The PDK used here is IHP SG13G2 with a modified .lib file: the timing, capacitance and power values were changed, while the .lef, .gds and wire RC files are unchanged. All results below are for the modified .lib, and differ from what the original PDK gives.

<file path="src/rtl/prog_loader_pkg.sv">
// Shared types for the serial program loader: FSM state encoding and byte geometry.
// PROG_LOADER_PARITY_EN widens the shift register so it can hold a whole byte while the parity bit arrives.
package prog_loader_pkg;

    typedef enum logic [1:0] {
        IDLE = 2'd0,
        DATA = 2'd1,
        PAR  = 2'd2,
        DONE = 2'd3
    } state_t;

    localparam int BYTE_W = 8;

`ifdef PROG_LOADER_PARITY_EN
    localparam int SHIFT_W = BYTE_W;
`else
    localparam int SHIFT_W = BYTE_W - 1;
`endif

endpackage

</file>
<file path="src/rtl/prog_mem.sv">
// DEPTH x 8 program register file: synchronous write, combinational read, async active-low clear.
// Build option PROG_LOADER_PARITY_EN does not affect this module.
module prog_mem
    import prog_loader_pkg::*;
#(
    parameter int N = 2
) (
    input  logic              i_clk,
    input  logic              i_rst_n,
    input  logic              i_we,
    input  logic [N-1:0]      i_waddr,
    input  logic [BYTE_W-1:0] i_wdata,
    input  logic [N-1:0]      i_raddr,
    output logic [BYTE_W-1:0] o_rdata
);

    localparam int DEPTH = 2 ** N;

    logic [BYTE_W-1:0] r_mem [DEPTH];

    always_ff @(posedge i_clk or negedge i_rst_n) begin
        if (!i_rst_n) begin
            for (int i = 0; i < DEPTH; i++) begin
                r_mem[i] <= '0;
            end
        end else if (i_we) begin
            r_mem[i_waddr] <= i_wdata;
        end
    end

    assign o_rdata = r_mem[i_raddr];

endmodule

</file>
<file path="src/rtl/prog_loader.sv">
// Serial program loader: shifts MSB-first bytes into prog_mem while holding the CPU in reset.
// Define PROG_LOADER_PARITY_EN for 9-bit frames (8 data + even parity) with a PAR state.
module prog_loader
    import prog_loader_pkg::*;
#(
    parameter int N = 2
) (
    input  logic              clk,
    input  logic              rst,
    input  logic              load,
    input  logic              bit_valid,
    input  logic              bit_in,
    input  logic [N-1:0]      rd_addr,
    output logic [BYTE_W-1:0] rd_data,
    output logic              hold,
    output logic [N:0]        count,
    output logic              done,
    output logic              err
);

    state_t             r_state;
    logic [SHIFT_W-1:0] r_shift;
    logic [2:0]         r_bitcnt;
    logic [N:0]         r_count;
    logic               r_hold;
    logic               r_done;
    logic               r_err;

    logic               w_byte_end;
    logic               w_par_ok;
    logic               w_full;
    logic               w_we;
    logic [BYTE_W-1:0]  w_byte;

    // A byte completes on the last accepted bit of its frame; load low always wins.
    always_comb begin
`ifdef PROG_LOADER_PARITY_EN
        w_byte     = r_shift;
        w_par_ok   = ~(^r_shift ^ bit_in);
        w_byte_end = load && bit_valid && (r_state == PAR);
`else
        w_byte     = {r_shift, bit_in};
        w_par_ok   = 1'b1;
        w_byte_end = load && bit_valid && (r_state == DATA) && (r_bitcnt == 3'd7);
`endif
        w_full = r_count[N];
        w_we   = w_byte_end && !w_full && w_par_ok;
    end

    always_ff @(posedge clk or negedge rst) begin
        if (!rst) begin
            r_state  <= IDLE;
            r_shift  <= '0;
            r_bitcnt <= '0;
            r_count  <= '0;
            r_hold   <= 1'b0;
            r_done   <= 1'b0;
            r_err    <= 1'b0;
        end else begin
            r_done <= 1'b0;
            case (r_state)
                IDLE: begin
                    if (load) begin
                        r_state  <= DATA;
                        r_hold   <= 1'b1;
                        r_count  <= '0;
                        r_err    <= 1'b0;
                        r_bitcnt <= '0;
                        r_shift  <= '0;
                    end
                end
                DATA, PAR: begin
                    if (!load) begin
                        r_state <= DONE;
                        r_done  <= 1'b1;
                        if ((r_bitcnt != 3'd0) || (r_state == PAR)) begin
                            r_err <= 1'b1;
                        end
                    end else if (bit_valid) begin
                        if (r_state == DATA) begin
                            r_shift  <= {r_shift[SHIFT_W-2:0], bit_in};
                            r_bitcnt <= r_bitcnt + 3'd1;
`ifdef PROG_LOADER_PARITY_EN
                            if (r_bitcnt == 3'd7) begin
                                r_state <= PAR;
                            end
                        end else begin
                            r_state <= DATA;
`endif
                        end
                        if (w_byte_end) begin
                            if (w_full || !w_par_ok) begin
                                r_err <= 1'b1;
                            end else begin
                                r_count <= r_count + 1'b1;
                            end
                        end
                    end
                end
                DONE: begin
                    r_state <= IDLE;
                    r_hold  <= 1'b0;
                end
                default: begin
                    r_state <= IDLE;
                    r_hold  <= 1'b0;
                end
            endcase
        end
    end

    prog_mem #(.N(N)) u_mem (
        .i_clk   (clk),
        .i_rst_n (rst),
        .i_we    (w_we),
        .i_waddr (r_count[N-1:0]),
        .i_wdata (w_byte),
        .i_raddr (rd_addr),
        .o_rdata (rd_data)
    );

    assign hold  = r_hold;
    assign count = r_count;
    assign done  = r_done;
    assign err   = r_err;

endmodule

</file>
<file path="config.mk">
export PLATFORM = ihp-sg13g2
export DESIGN_NAME = prog_loader
export DESIGN_NICKNAME = d
export VERILOG_FILES = /design/src/rtl/prog_loader_pkg.sv /design/src/rtl/prog_mem.sv /design/src/rtl/prog_loader.sv
export SDC_FILE = /design/constraint.sdc
export NUM_CORES = 1
export LEC_CHECK = 0
export ABC_CLOCK_PERIOD_IN_PS = 3900
export BUFFER_PORTS_ARGS = -buffer_cell sg13g2_buf_1
export CORE_MARGIN = 22
export CORE_UTILIZATION = 50
export CTS_CLUSTER_SIZE = 6
export DETAILED_ROUTE_END_ITERATION = 8
export HOLD_SLACK_MARGIN = 0.12
export LIB_FILES = /design/modified/sg13g2_stdcell_typ_1p20V_25C.lib
export PLACE_DENSITY = 0.7
export SYNTH_ARGS = -nofsm -noshare
export SYNTH_HDL_FRONTEND = slang
export SYNTH_SLANG_ARGS = --single-unit
</file>
<file path="constraint.sdc">
create_clock -name clk -period 3.9 [get_ports clk]
set_clock_uncertainty 0.15 [all_clocks]
set_input_delay 0.585 -clock clk [delete_from_list [all_inputs] [get_ports clk]]
set_output_delay 0.585 -clock clk [all_outputs]
set_load 0.005 [all_outputs]
</file>
<file path="ihp-sg13g2_excerpts/config.mk">
# Some lines of ihp-sg13g2/config.mk
# A value set with ?= is a default, which the design's own settings replace.
export DONT_USE_CELLS += \
sg13g2_lgcp_1 \
sg13g2_sighold \
sg13g2_slgcp_1 \
sg13g2_dfrbp_2
export CORE_MARGIN ?= 17.5
export PLACE_DENSITY ?= 0.65
export MIN_ROUTING_LAYER    ?= Metal2
export MAX_ROUTING_LAYER    ?= Metal5
</file>
<file path="ihp-sg13g2_excerpts/tech.lef">
# Some lines of ihp-sg13g2/lef/sg13g2_tech.lef
LAYER Metal1
  TYPE ROUTING ;
  DIRECTION HORIZONTAL ;
  PITCH 0.42 ;
  WIDTH 0.16 ;
END Metal1
LAYER Metal2
  TYPE ROUTING ;
  DIRECTION VERTICAL ;
  PITCH 0.48 ;
  WIDTH 0.20 ;
END Metal2
LAYER Metal3
  TYPE ROUTING ;
  DIRECTION HORIZONTAL ;
  PITCH 0.42 ;
  WIDTH 0.20 ;
END Metal3
LAYER Metal4
  TYPE ROUTING ;
  DIRECTION VERTICAL ;
  PITCH 0.48 ;
  WIDTH 0.20 ;
END Metal4
LAYER Metal5
  TYPE ROUTING ;
  DIRECTION HORIZONTAL ;
  PITCH 0.42 ;
  WIDTH 0.20 ;
END Metal5
# Some lines of ihp-sg13g2/lef/sg13g2_stdcell.lef
SITE CoreSite
  CLASS CORE ;
  SIZE 0.48 BY 3.78 ;
END CoreSite
</file>
<file path="ihp-sg13g2_excerpts/setRC.tcl">
# Some lines of ihp-sg13g2/setRC.tcl
# Resistance in kohm and capacitance in pF, per um of wire. Final timing uses extracted values instead.
set_layer_rc -layer Metal2 -resistance 2.53519E-03 -capacitance 1.69121E-04
set_layer_rc -layer Metal3 -resistance 1.54329E-03 -capacitance 1.82832E-04
set_layer_rc -layer Metal4 -resistance 6.31424E-04 -capacitance 1.66454E-04
set_layer_rc -layer Metal5 -resistance 6.84051E-04 -capacitance 8.57431E-05
set_wire_rc -signal -resistance 2.07259E-03 -capacitance 1.73072E-04
set_wire_rc -clock -resistance 2.48603E-03 -capacitance 1.44812E-04
</file>
<file path="ihp-sg13g2_excerpts/modified/cells.lib">
/* modified .lib (not the original values) */
/* An excerpt, not the whole library; the values are the modified ones that the flow read. It holds,
   for a selection of cell families, the type with the most total area after synthesis. It also
   covers part of the worst setup path after layout. Delay tables are given for some arcs of that
   path, cut to the rows and columns near its slews and loads. Of an arc's conditions, only those
   that set its delay on the path are kept. The other tables are samples, cut to their first index
   points. Everything else is left out. */
/* /design/modified/sg13g2_stdcell_typ_1p20V_25C.lib (modified) */
library (sg13g2_stdcell_typ_1p20V_25C) {
  delay_model : table_lookup;
  capacitive_load_unit (1,pf);
  leakage_power_unit : "1pW";
  time_unit : "1ns";
  voltage_unit : "1V";
  nom_voltage : 1.2;
  power_lut_template (POWER_7x7ds1) {
    variable_1 : input_transition_time;
    variable_2 : total_output_net_capacitance;
  }
  lu_table_template (TIMING_DELAY_7x7ds1) {
    variable_1 : input_net_transition;
    variable_2 : total_output_net_capacitance;
  }
  power_lut_template (passive_POWER_7x1ds1) {
    variable_1 : input_transition_time;
  }
  cell (sg13g2_a21o_1) {
    area : 12.7008;
    cell_leakage_power : 394.157;
    pin (X) {
      direction : "output";
      function : "((A1*A2)+B1)";
      max_capacitance : 0.3;
      timing () {
        related_pin : "A1";
        timing_sense : positive_unate;
        timing_type : combinational;
        cell_rise (TIMING_DELAY_7x7ds1) {
          index_1 ("0.0186, 0.0966");
          index_2 ("0.001, 0.0234");
          values ( \
            "0.128422, 0.240821", \
            "0.185462, 0.29806" \
          );
        }
      }
    }
    pin (A1) {
      direction : "input";
      capacitance : 0.00350568;
    }
    pin (A2) {
      direction : "input";
      capacitance : 0.00362147;
    }
    pin (B1) {
      direction : "input";
      capacitance : 0.0033948;
    }
  }
  cell (sg13g2_and2_1) {
    area : 9.072;
    cell_leakage_power : 229.809;
    pin (X) {
      direction : "output";
      function : "(A*B)";
      max_capacitance : 0.3;
      timing () {
        related_pin : "A";
        timing_sense : positive_unate;
        timing_type : combinational;
        cell_rise (TIMING_DELAY_7x7ds1) {
          index_1 ("0.0186, 0.0966, 0.174");
          index_2 ("0.001, 0.0234");
          values ( \
            "0.0895016, 0.182361", \
            "0.132958, 0.227131", \
            "0.161475, 0.256763" \
          );
        }
      }
    }
    pin (A) {
      direction : "input";
      capacitance : 0.00226288;
    }
    pin (B) {
      direction : "input";
      capacitance : 0.00225715;
    }
  }
  cell (sg13g2_buf_1) {
    area : 7.2576;
    pin (X) {
      direction : "output";
      function : "A";
      max_capacitance : 0.3;
      timing () {
        related_pin : "A";
        timing_sense : positive_unate;
        timing_type : combinational;
        cell_rise (TIMING_DELAY_7x7ds1) {
          index_1 ("0.0186, 0.0966");
          index_2 ("0.108, 0.18");
          values ( \
            "0.67737, 1.06385", \
            "0.743096, 1.12939" \
          );
        }
        cell_fall (TIMING_DELAY_7x7ds1) {
          index_1 ("0.0966, 0.174");
          index_2 ("0.001, 0.0234");
          values ( \
            "0.164979, 0.274322", \
            "0.203463, 0.315486" \
          );
        }
      }
    }
    pin (A) {
      direction : "input";
      capacitance : 0.00289714;
    }
  }
  cell (sg13g2_buf_8) {
    area : 23.5872;
    cell_leakage_power : 1219.13;
    pin (X) {
      direction : "output";
      function : "A";
      max_capacitance : 2.4;
    }
    pin (A) {
      direction : "input";
      capacitance : 0.0109642;
    }
  }
  cell (sg13g2_dfrbpq_1) {
    area : 48.9888;
    cell_leakage_power : 1158.87;
    pin (Q) {
      direction : "output";
      function : "IQ";
      max_capacitance : 0.3;
      timing () {
        related_pin : "CLK";
        timing_sense : non_unate;
        timing_type : rising_edge;
        cell_rise (TIMING_DELAY_7x7ds1) {
          index_1 ("0.0186, 0.0966, 0.174");
          index_2 ("0.001, 0.0234");
          values ( \
            "0.306372, 0.43425", \
            "0.380011, 0.509016", \
            "0.430322, 0.55909" \
          );
        }
      }
    }
    pin (CLK) {
      direction : "input";
      capacitance : 0.00357289;
      internal_power () {
        rise_power (passive_POWER_7x1ds1) {
          index_1 ("0.0186, 0.0966");
          values ( \
            "0.00695948, 0.00671611" \
          );
        }
      }
    }
    pin (D) {
      direction : "input";
      capacitance : 0.00183131;
    }
    pin (RESET_B) {
      direction : "input";
      capacitance : 0.00656179;
    }
    ff (IQ,IQN) {
      clear : "RESET_B'";
      clocked_on : "CLK";
      next_state : "D";
    }
  }
  cell (sg13g2_inv_1) {
    area : 5.4432;
    cell_leakage_power : 140.497;
    pin (Y) {
      direction : "output";
      function : "!(A)";
      max_capacitance : 0.3;
      timing () {
        related_pin : "A";
        timing_sense : negative_unate;
        timing_type : combinational;
        cell_rise (TIMING_DELAY_7x7ds1) {
          index_1 ("0.0186, 0.0966");
          index_2 ("0.001, 0.0234, 0.039");
          values ( \
            "0.0306414, 0.126496, 0.190924", \
            "0.0593518, 0.189795, 0.25679" \
          );
        }
      }
    }
    pin (A) {
      direction : "input";
      capacitance : 0.00367034;
    }
  }
  cell (sg13g2_mux2_1) {
    area : 18.144;
    cell_leakage_power : 630.628;
    pin (X) {
      direction : "output";
      function : "(!S*A0)+(S*A1)";
      max_capacitance : 0.3;
      internal_power () {
        related_pin : "S";
        rise_power (POWER_7x7ds1) {
          index_1 ("0.0186, 0.0966, 0.174");
          index_2 ("0.001, 0.0234, 0.039");
          values ( \
            "0.00853216, 0.00888993, 0.00891578", \
            "0.0084463, 0.00878593, 0.00884082", \
            "0.00841698, 0.00869005, 0.00874795" \
          );
        }
      }
    }
    pin (A0) {
      direction : "input";
      capacitance : 0.00339227;
    }
    pin (A1) {
      direction : "input";
      capacitance : 0.00351922;
    }
    pin (S) {
      direction : "input";
      capacitance : 0.00616138;
    }
  }
  cell (sg13g2_mux4_1) {
    area : 38.1024;
    pin (X) {
      direction : "output";
      function : "(A0*(!S0*!S1))+(A1*(S0*!S1))+(A2*(!S0*S1))+(A3*(S0*S1))";
      max_capacitance : 0.3;
      timing () {
        related_pin : "S0";
        timing_sense : negative_unate;
        timing_type : combinational;
        when : "(A2 * !A3 * S1)";
        cell_fall (TIMING_DELAY_7x7ds1) {
          index_1 ("0.6408, 1.263, 2.5074");
          index_2 ("0.001, 0.0234, 0.039");
          values ( \
            "0.532077, 0.654073, 0.713872", \
            "0.653812, 0.776619, 0.836946", \
            "0.823096, 0.948525, 1.01017" \
          );
        }
      }
    }
    pin (A0) {
      direction : "input";
      capacitance : 0.00339453;
    }
    pin (A1) {
      direction : "input";
      capacitance : 0.00336688;
    }
    pin (A2) {
      direction : "input";
      capacitance : 0.00339288;
    }
    pin (A3) {
      direction : "input";
      capacitance : 0.00346823;
    }
    pin (S0) {
      direction : "input";
      capacitance : 0.0100635;
    }
    pin (S1) {
      direction : "input";
      capacitance : 0.00612202;
    }
  }
  cell (sg13g2_nand2b_1) {
    area : 9.072;
    cell_leakage_power : 163.345;
    pin (Y) {
      direction : "output";
      function : "!(!A_N*B)";
      max_capacitance : 0.3;
      timing () {
        related_pin : "A_N";
        timing_sense : positive_unate;
        timing_type : combinational;
        cell_rise (TIMING_DELAY_7x7ds1) {
          index_1 ("0.0186, 0.0966, 0.174");
          index_2 ("0.001, 0.0234, 0.039");
          values ( \
            "0.0531317, 0.119914, 0.164306", \
            "0.0871499, 0.154515, 0.199097", \
            "0.108605, 0.176585, 0.221097" \
          );
        }
      }
    }
    pin (A_N) {
      direction : "input";
      capacitance : 0.00244398;
    }
    pin (B) {
      direction : "input";
      capacitance : 0.00329765;
    }
  }
  cell (sg13g2_nor2_1) {
    area : 7.2576;
    cell_leakage_power : 160.872;
    pin (Y) {
      direction : "output";
      function : "!(A+B)";
      max_capacitance : 0.3;
      timing () {
        related_pin : "A";
        timing_sense : negative_unate;
        timing_type : combinational;
        cell_rise (TIMING_DELAY_7x7ds1) {
          index_1 ("0.0186, 0.0966, 0.174");
          index_2 ("0.001, 0.0234, 0.039");
          values ( \
            "0.0574686, 0.236896, 0.359894", \
            "0.0898865, 0.279535, 0.402946", \
            "0.107501, 0.316739, 0.441724" \
          );
        }
      }
    }
    pin (A) {
      direction : "input";
      capacitance : 0.00386166;
    }
    pin (B) {
      direction : "input";
      capacitance : 0.00370721;
    }
  }
  cell (sg13g2_o21ai_1) {
    area : 9.072;
    cell_leakage_power : 269.743;
    pin (Y) {
      direction : "output";
      function : "!((A1+A2)*B1)";
      max_capacitance : 0.3;
      timing () {
        related_pin : "A1";
        timing_sense : negative_unate;
        timing_type : combinational;
        cell_rise (TIMING_DELAY_7x7ds1) {
          index_1 ("0.0186, 0.0966, 0.174");
          index_2 ("0.001, 0.0234");
          values ( \
            "0.0775361, 0.259407", \
            "0.110604, 0.296997", \
            "0.132105, 0.329167" \
          );
        }
      }
      internal_power () {
        related_pin : "B1";
        rise_power (POWER_7x7ds1) {
          index_1 ("0.0186, 0.0966, 0.174");
          index_2 ("0.001, 0.0234");
          values ( \
            "0.001519, 0.00197964", \
            "0.00138144, 0.00176794", \
            "0.00151444, 0.00163819" \
          );
        }
      }
    }
    pin (A1) {
      direction : "input";
      capacitance : 0.00414701;
    }
    pin (A2) {
      direction : "input";
      capacitance : 0.00410894;
    }
    pin (B1) {
      direction : "input";
      capacitance : 0.00394784;
    }
  }
  cell (sg13g2_or2_1) {
    area : 9.072;
    cell_leakage_power : 141.321;
    pin (X) {
      direction : "output";
      function : "(A+B)";
      max_capacitance : 0.3;
      timing () {
        related_pin : "A";
        timing_sense : positive_unate;
        timing_type : combinational;
        cell_rise (TIMING_DELAY_7x7ds1) {
          index_1 ("0.0186, 0.0966");
          index_2 ("0.001, 0.0234, 0.039");
          values ( \
            "0.060876, 0.132128, 0.179036", \
            "0.101013, 0.17283, 0.219795" \
          );
        }
      }
    }
    pin (A) {
      direction : "input";
      capacitance : 0.0025675;
    }
    pin (B) {
      direction : "input";
      capacitance : 0.002389;
    }
  }
  cell (sg13g2_xnor2_1) {
    area : 14.5152;
    cell_leakage_power : 239.563;
    pin (Y) {
      direction : "output";
      function : "!(A^B)";
      max_capacitance : 0.3;
      timing () {
        related_pin : "A";
        timing_sense : non_unate;
        timing_type : combinational;
        cell_rise (TIMING_DELAY_7x7ds1) {
          index_1 ("0.0186, 0.0966, 0.174");
          index_2 ("0.001, 0.0234");
          values ( \
            "0.0815942, 0.279622", \
            "0.122907, 0.327875", \
            "0.148571, 0.369551" \
          );
        }
      }
    }
    pin (A) {
      direction : "input";
      capacitance : 0.00573423;
    }
    pin (B) {
      direction : "input";
      capacitance : 0.00519008;
    }
  }
}
</file>
# results with the modified .lib
Cells and area after synthesis, for the excerpt's cell types
{"cell_type": "dfrbpq_1", "count": 50, "area_um2": 2449.4}
{"cell_type": "mux2_1", "count": 33, "area_um2": 598.8}
{"cell_type": "mux4_1", "count": 8, "area_um2": 304.8}
{"cell_type": "o21ai_1", "count": 16, "area_um2": 145.2}
{"cell_type": "nand2b_1", "count": 8, "area_um2": 72.6}
{"cell_type": "inv_1", "count": 9, "area_um2": 49.0}
{"cell_type": "buf_8", "count": 2, "area_um2": 47.2}
{"cell_type": "nor2_1", "count": 6, "area_um2": 43.5}
{"cell_type": "or2_1", "count": 3, "area_um2": 27.2}
{"cell_type": "a21o_1", "count": 2, "area_um2": 25.4}
{"cell_type": "buf_1", "count": 3, "area_um2": 21.8}
{"cell_type": "and2_1", "count": 2, "area_um2": 18.1}
{"cell_type": "xnor2_1", "count": 1, "area_um2": 14.5}
{"cell_type": "types not in the excerpt (14)", "count": 32, "area_um2": 330.2}
{"cell_type": "all cells", "count": 175, "area_um2": 4147.7}

Cell delays on the worst setup path of the routed design
Extracted parasitics: loads include the wires, and delays are computed at the effective capacitance, not at the whole load.
{"block": "layout_path_start", "path_kind": "input to output", "input_arrival_ns": 0.5850}
{"cell_type": "buf_1", "pins": "A -> X", "edge_in_out": "rise -> rise", "wire_delay_in_ns": 0.0000, "in_slew_ns": 0.0001, "fanout": 8, "output_load_pF": 0.1218, "arc_delay_ns": 0.7337, "t_out_ns": 1.3188}
{"cell_type": "mux4_1", "pins": "S0 -> X", "edge_in_out": "rise -> fall", "wire_delay_in_ns": 0.0010, "in_slew_ns": 0.9579, "fanout": 1, "output_load_pF": 0.0072, "arc_delay_ns": 0.6282, "t_out_ns": 1.9479}
{"cell_type": "buf_1", "pins": "A -> X", "edge_in_out": "fall -> fall", "wire_delay_in_ns": 0.0001, "in_slew_ns": 0.1068, "fanout": 1, "output_load_pF": 0.0080, "arc_delay_ns": 0.2043, "t_out_ns": 2.1524}
{"block": "layout_capture", "arrival_time_ns": 2.1524, "required_time_ns": 3.1650, "slack_ns": 1.0126}

# results with the modified .lib
==> flow_metrics.tcl <==
set metrics [dict create \
    drt-initial-drc-count 117 \
    cap_violations 0 \
    synthFlopType "dfrbpq_1" \
    nFillCells 410 \
    worstSetupStartpointType "primary input" \
    setup_viol 0 \
    cts_hold_buf 0 \
    seq_area_sq_um 2450 \
    grt_pass1_vias 1506 \
    cts_setup_buffers 0 \
    path_max_fanout 8 \
    cts_resized 0 \
    peakVddDrop_mv 1.13 \
    finalWirelength_um 6210 \
    path_common_cell "buf_1" \
    drv_slew 0 \
    io_buffers 20 \
    instances_no_fill 218 \
    die_y_um 135 \
    numCtsBuffers 9 \
    core_sq_um 7890 \
    hold_violations 0 \
    cp.required_ps 3160 \
    endpoint_kind "primary output" \
    die-width_um 135 \
    dpl.hpwl_um 4640 \
    critPathMaxStageDelay_ps 730 \
    gp_congestion 0.483 \
    antenna_found_initial 0 \
    slowest_stage "buf_1" \
    path_cells "buf_1 > mux4_1 > buf_1" \
    yosysSeqAreaShare 0.591 \
    fin_crit_ps 2890 \
    tightest_slew_ps 958 \
    critical_path_class "in -> out" \
    power.leakage_nw 529 \
    viasPerCell 6.71 \
    dieArea_sq_um 18200 \
    rsz0062_at_grt "false" \
    cts_tree "built" \
    start_util 0.526 \
    num-nets-final 221 \
    synth_warnings 1 \
    clk_latency_ps 540 \
    drtPass1Iterations 4 \
    cts.htree.levels 3 \
    wl_per_cell_um 28.5 \
    critPathArrivalTime_ps 2150 \
    rows 23 \
    grt_max_degree 9 \
    min_path_type "in -> reg" \
    powerDensity_nw_per_um2 212 \
    finalCritPeriodShare 0.740 \
    grt_pass1_wl_um 9950 \
    multi_input_area_sq_um 1530 \
    synth_nets 182 \
    max_freq_mhz 346 \
    cts-root-buf "buf_4" \
    syn-cell-area_sq_um 4150 \
    synth.distinct_cells 27 \
    top_level_ports 21 \
    status "finished clean" \
    clockBufferDepth 2 \
    dp.cells 203 \
    areaGrowthSynthToFinish_pct 7.61 \
    cts_sinks 50 \
    fin_tns_setup_ps 0 \
    drc 0 \
    drv_fanout 0 \
    drive_gt1_frac 0.0642 \
    synth_seq_cells 50 \
    routed-via-count 1463 \
    taps 0 \
    grt-ovfl-total 0 \
    syn_area_per_cell_sq_um 23.7 \
    clk_pin_slew_ps 110 \
    antenna_left 0 \
    diodes 0 \
    syn_inst 175 \
    relSlewSlack 0.618 \
    grt_usage 0.0507 \
]
critical path: cells and delay by family:
family                 cells  cell delay (ps)
buffers and inverters      2              930
multiplexers               1              630
kinds of logic (layout without fill, tap and decap cells):
family | Yosys count | in the layout | share of synthesized area
buf+inv | 18 | 61 | 0.0398
xor+xnor | 1 | 1 | 0.00350
flops | 50 | 50 | 0.591
simple gates | 44 | 44 | 0.0980
mux | 41 | 41 | 0.218
compound gates | 21 | 21 | 0.0503
layer usage:
layer / track usage / vias to the layer above / wire [um] / part of all wire
Metal5: 0 / - / 0 / 0
Metal4: 0.000788 / 0 / 167 / 0.027
Metal3: 0.0770 / 36 / 2710 / 0.44
Metal2: 0.132 / 674 / 3330 / 0.54
Metal1: - / 753 / - / -
Yosys cell counts, drive strengths merged (2+ instances only):
cell type / n / area [sq um]
dfrbpq: 50 / 2450
or2: 3 / 27.2
and2: 2 / 18.1
inv: 9 / 49.0
buf: 9 / 116
nor4: 3 / 32.7
o21ai: 16 / 145
nand2: 7 / 50.8
mux4: 8 / 305
a21o: 2 / 25.4
nor2: 7 / 54.4
nand2b: 10 / 102
mux2: 33 / 599
a21oi: 2 / 23.6
nand3: 8 / 72.6
cell usage in the layout, fill, tap and decap left out:
cell / count
a21o_1: 2
a21oi_1: 1
a21oi_2: 1
a221oi_1: 1
and2_1: 2
buf_1: 37
buf_4: 9
dfrbpq_1: 50
inv_1: 15
mux2_1: 33
mux4_1: 8
nand2_1: 7
nand2b_1: 8
nand2b_2: 2
nand3_1: 8
nand4_1: 1
nor2_1: 6
nor2_2: 1
nor2b_1: 1
nor3_2: 1
nor4_1: 3
o21ai_1: 16
or2_1: 3
or3_1: 1
xnor2_1: 1
where the power goes:
group / switching, mW / internal, mW / total (mW)
clock network: 0.130 / 0.0870 / 0.217
logic: 0.104 / 0.0658 / 0.170
registers: 0.0634 / 0.493 / 0.557
layout make-up:
cell class / count / area share
Clock inverter: 6 / 0.00732
Sequential cell: 50 / 0.549
Inverter: 9 / 0.0110
Timing Repair Buffer: 37 / 0.0602
Multi-Input combinational cell: 107 / 0.343
Clock buffer: 9 / 0.0293
state kept, by name, summed over array words and instances (netlist names):
name and count:
err 1, count 3, r_state 2, r_bitcnt 3, hold 1, u_mem.r_mem 32
r_shift 7, done 1
worst paths after layout:
| check | start | end | slack, ps | depth (start not counted) |
|---|---|---|---|---|
| min in group asynchronous | rst | r_shift[6] | 770 | 2 |
| min | bit_valid | err | 280 | 3 |
| max reg2reg | r_state[1] | r_shift[3] | 1490 | 6 |
| min reg2reg | hold | hold | 450 | 2 |
| max in group asynchronous | rst | u_mem.r_mem[9] | 1990 | 3 |
| max | rd_addr[0] | rd_data[1] | 1010 | 3 |
stage by stage:
step | power [mW] | util | area (sq um) | hold slack (ps) | worst slack, ps
after floorplan | 0.676 | - | 4150 | 372 | 1730
after global placement | 0.729 | 0.545 | 4300 | 390 | 1030
after detailed placement | 0.741 | 0.545 | 4300 | 397 | 962
after CTS | 0.951 | 0.566 | 4460 | 258 | 960
after global routing | 1.00 | 0.566 | 4460 | 263 | 934
final | 0.944 | 0.566 | 4460 | 283 | 1010
Power figures use the tool's default switching activity.
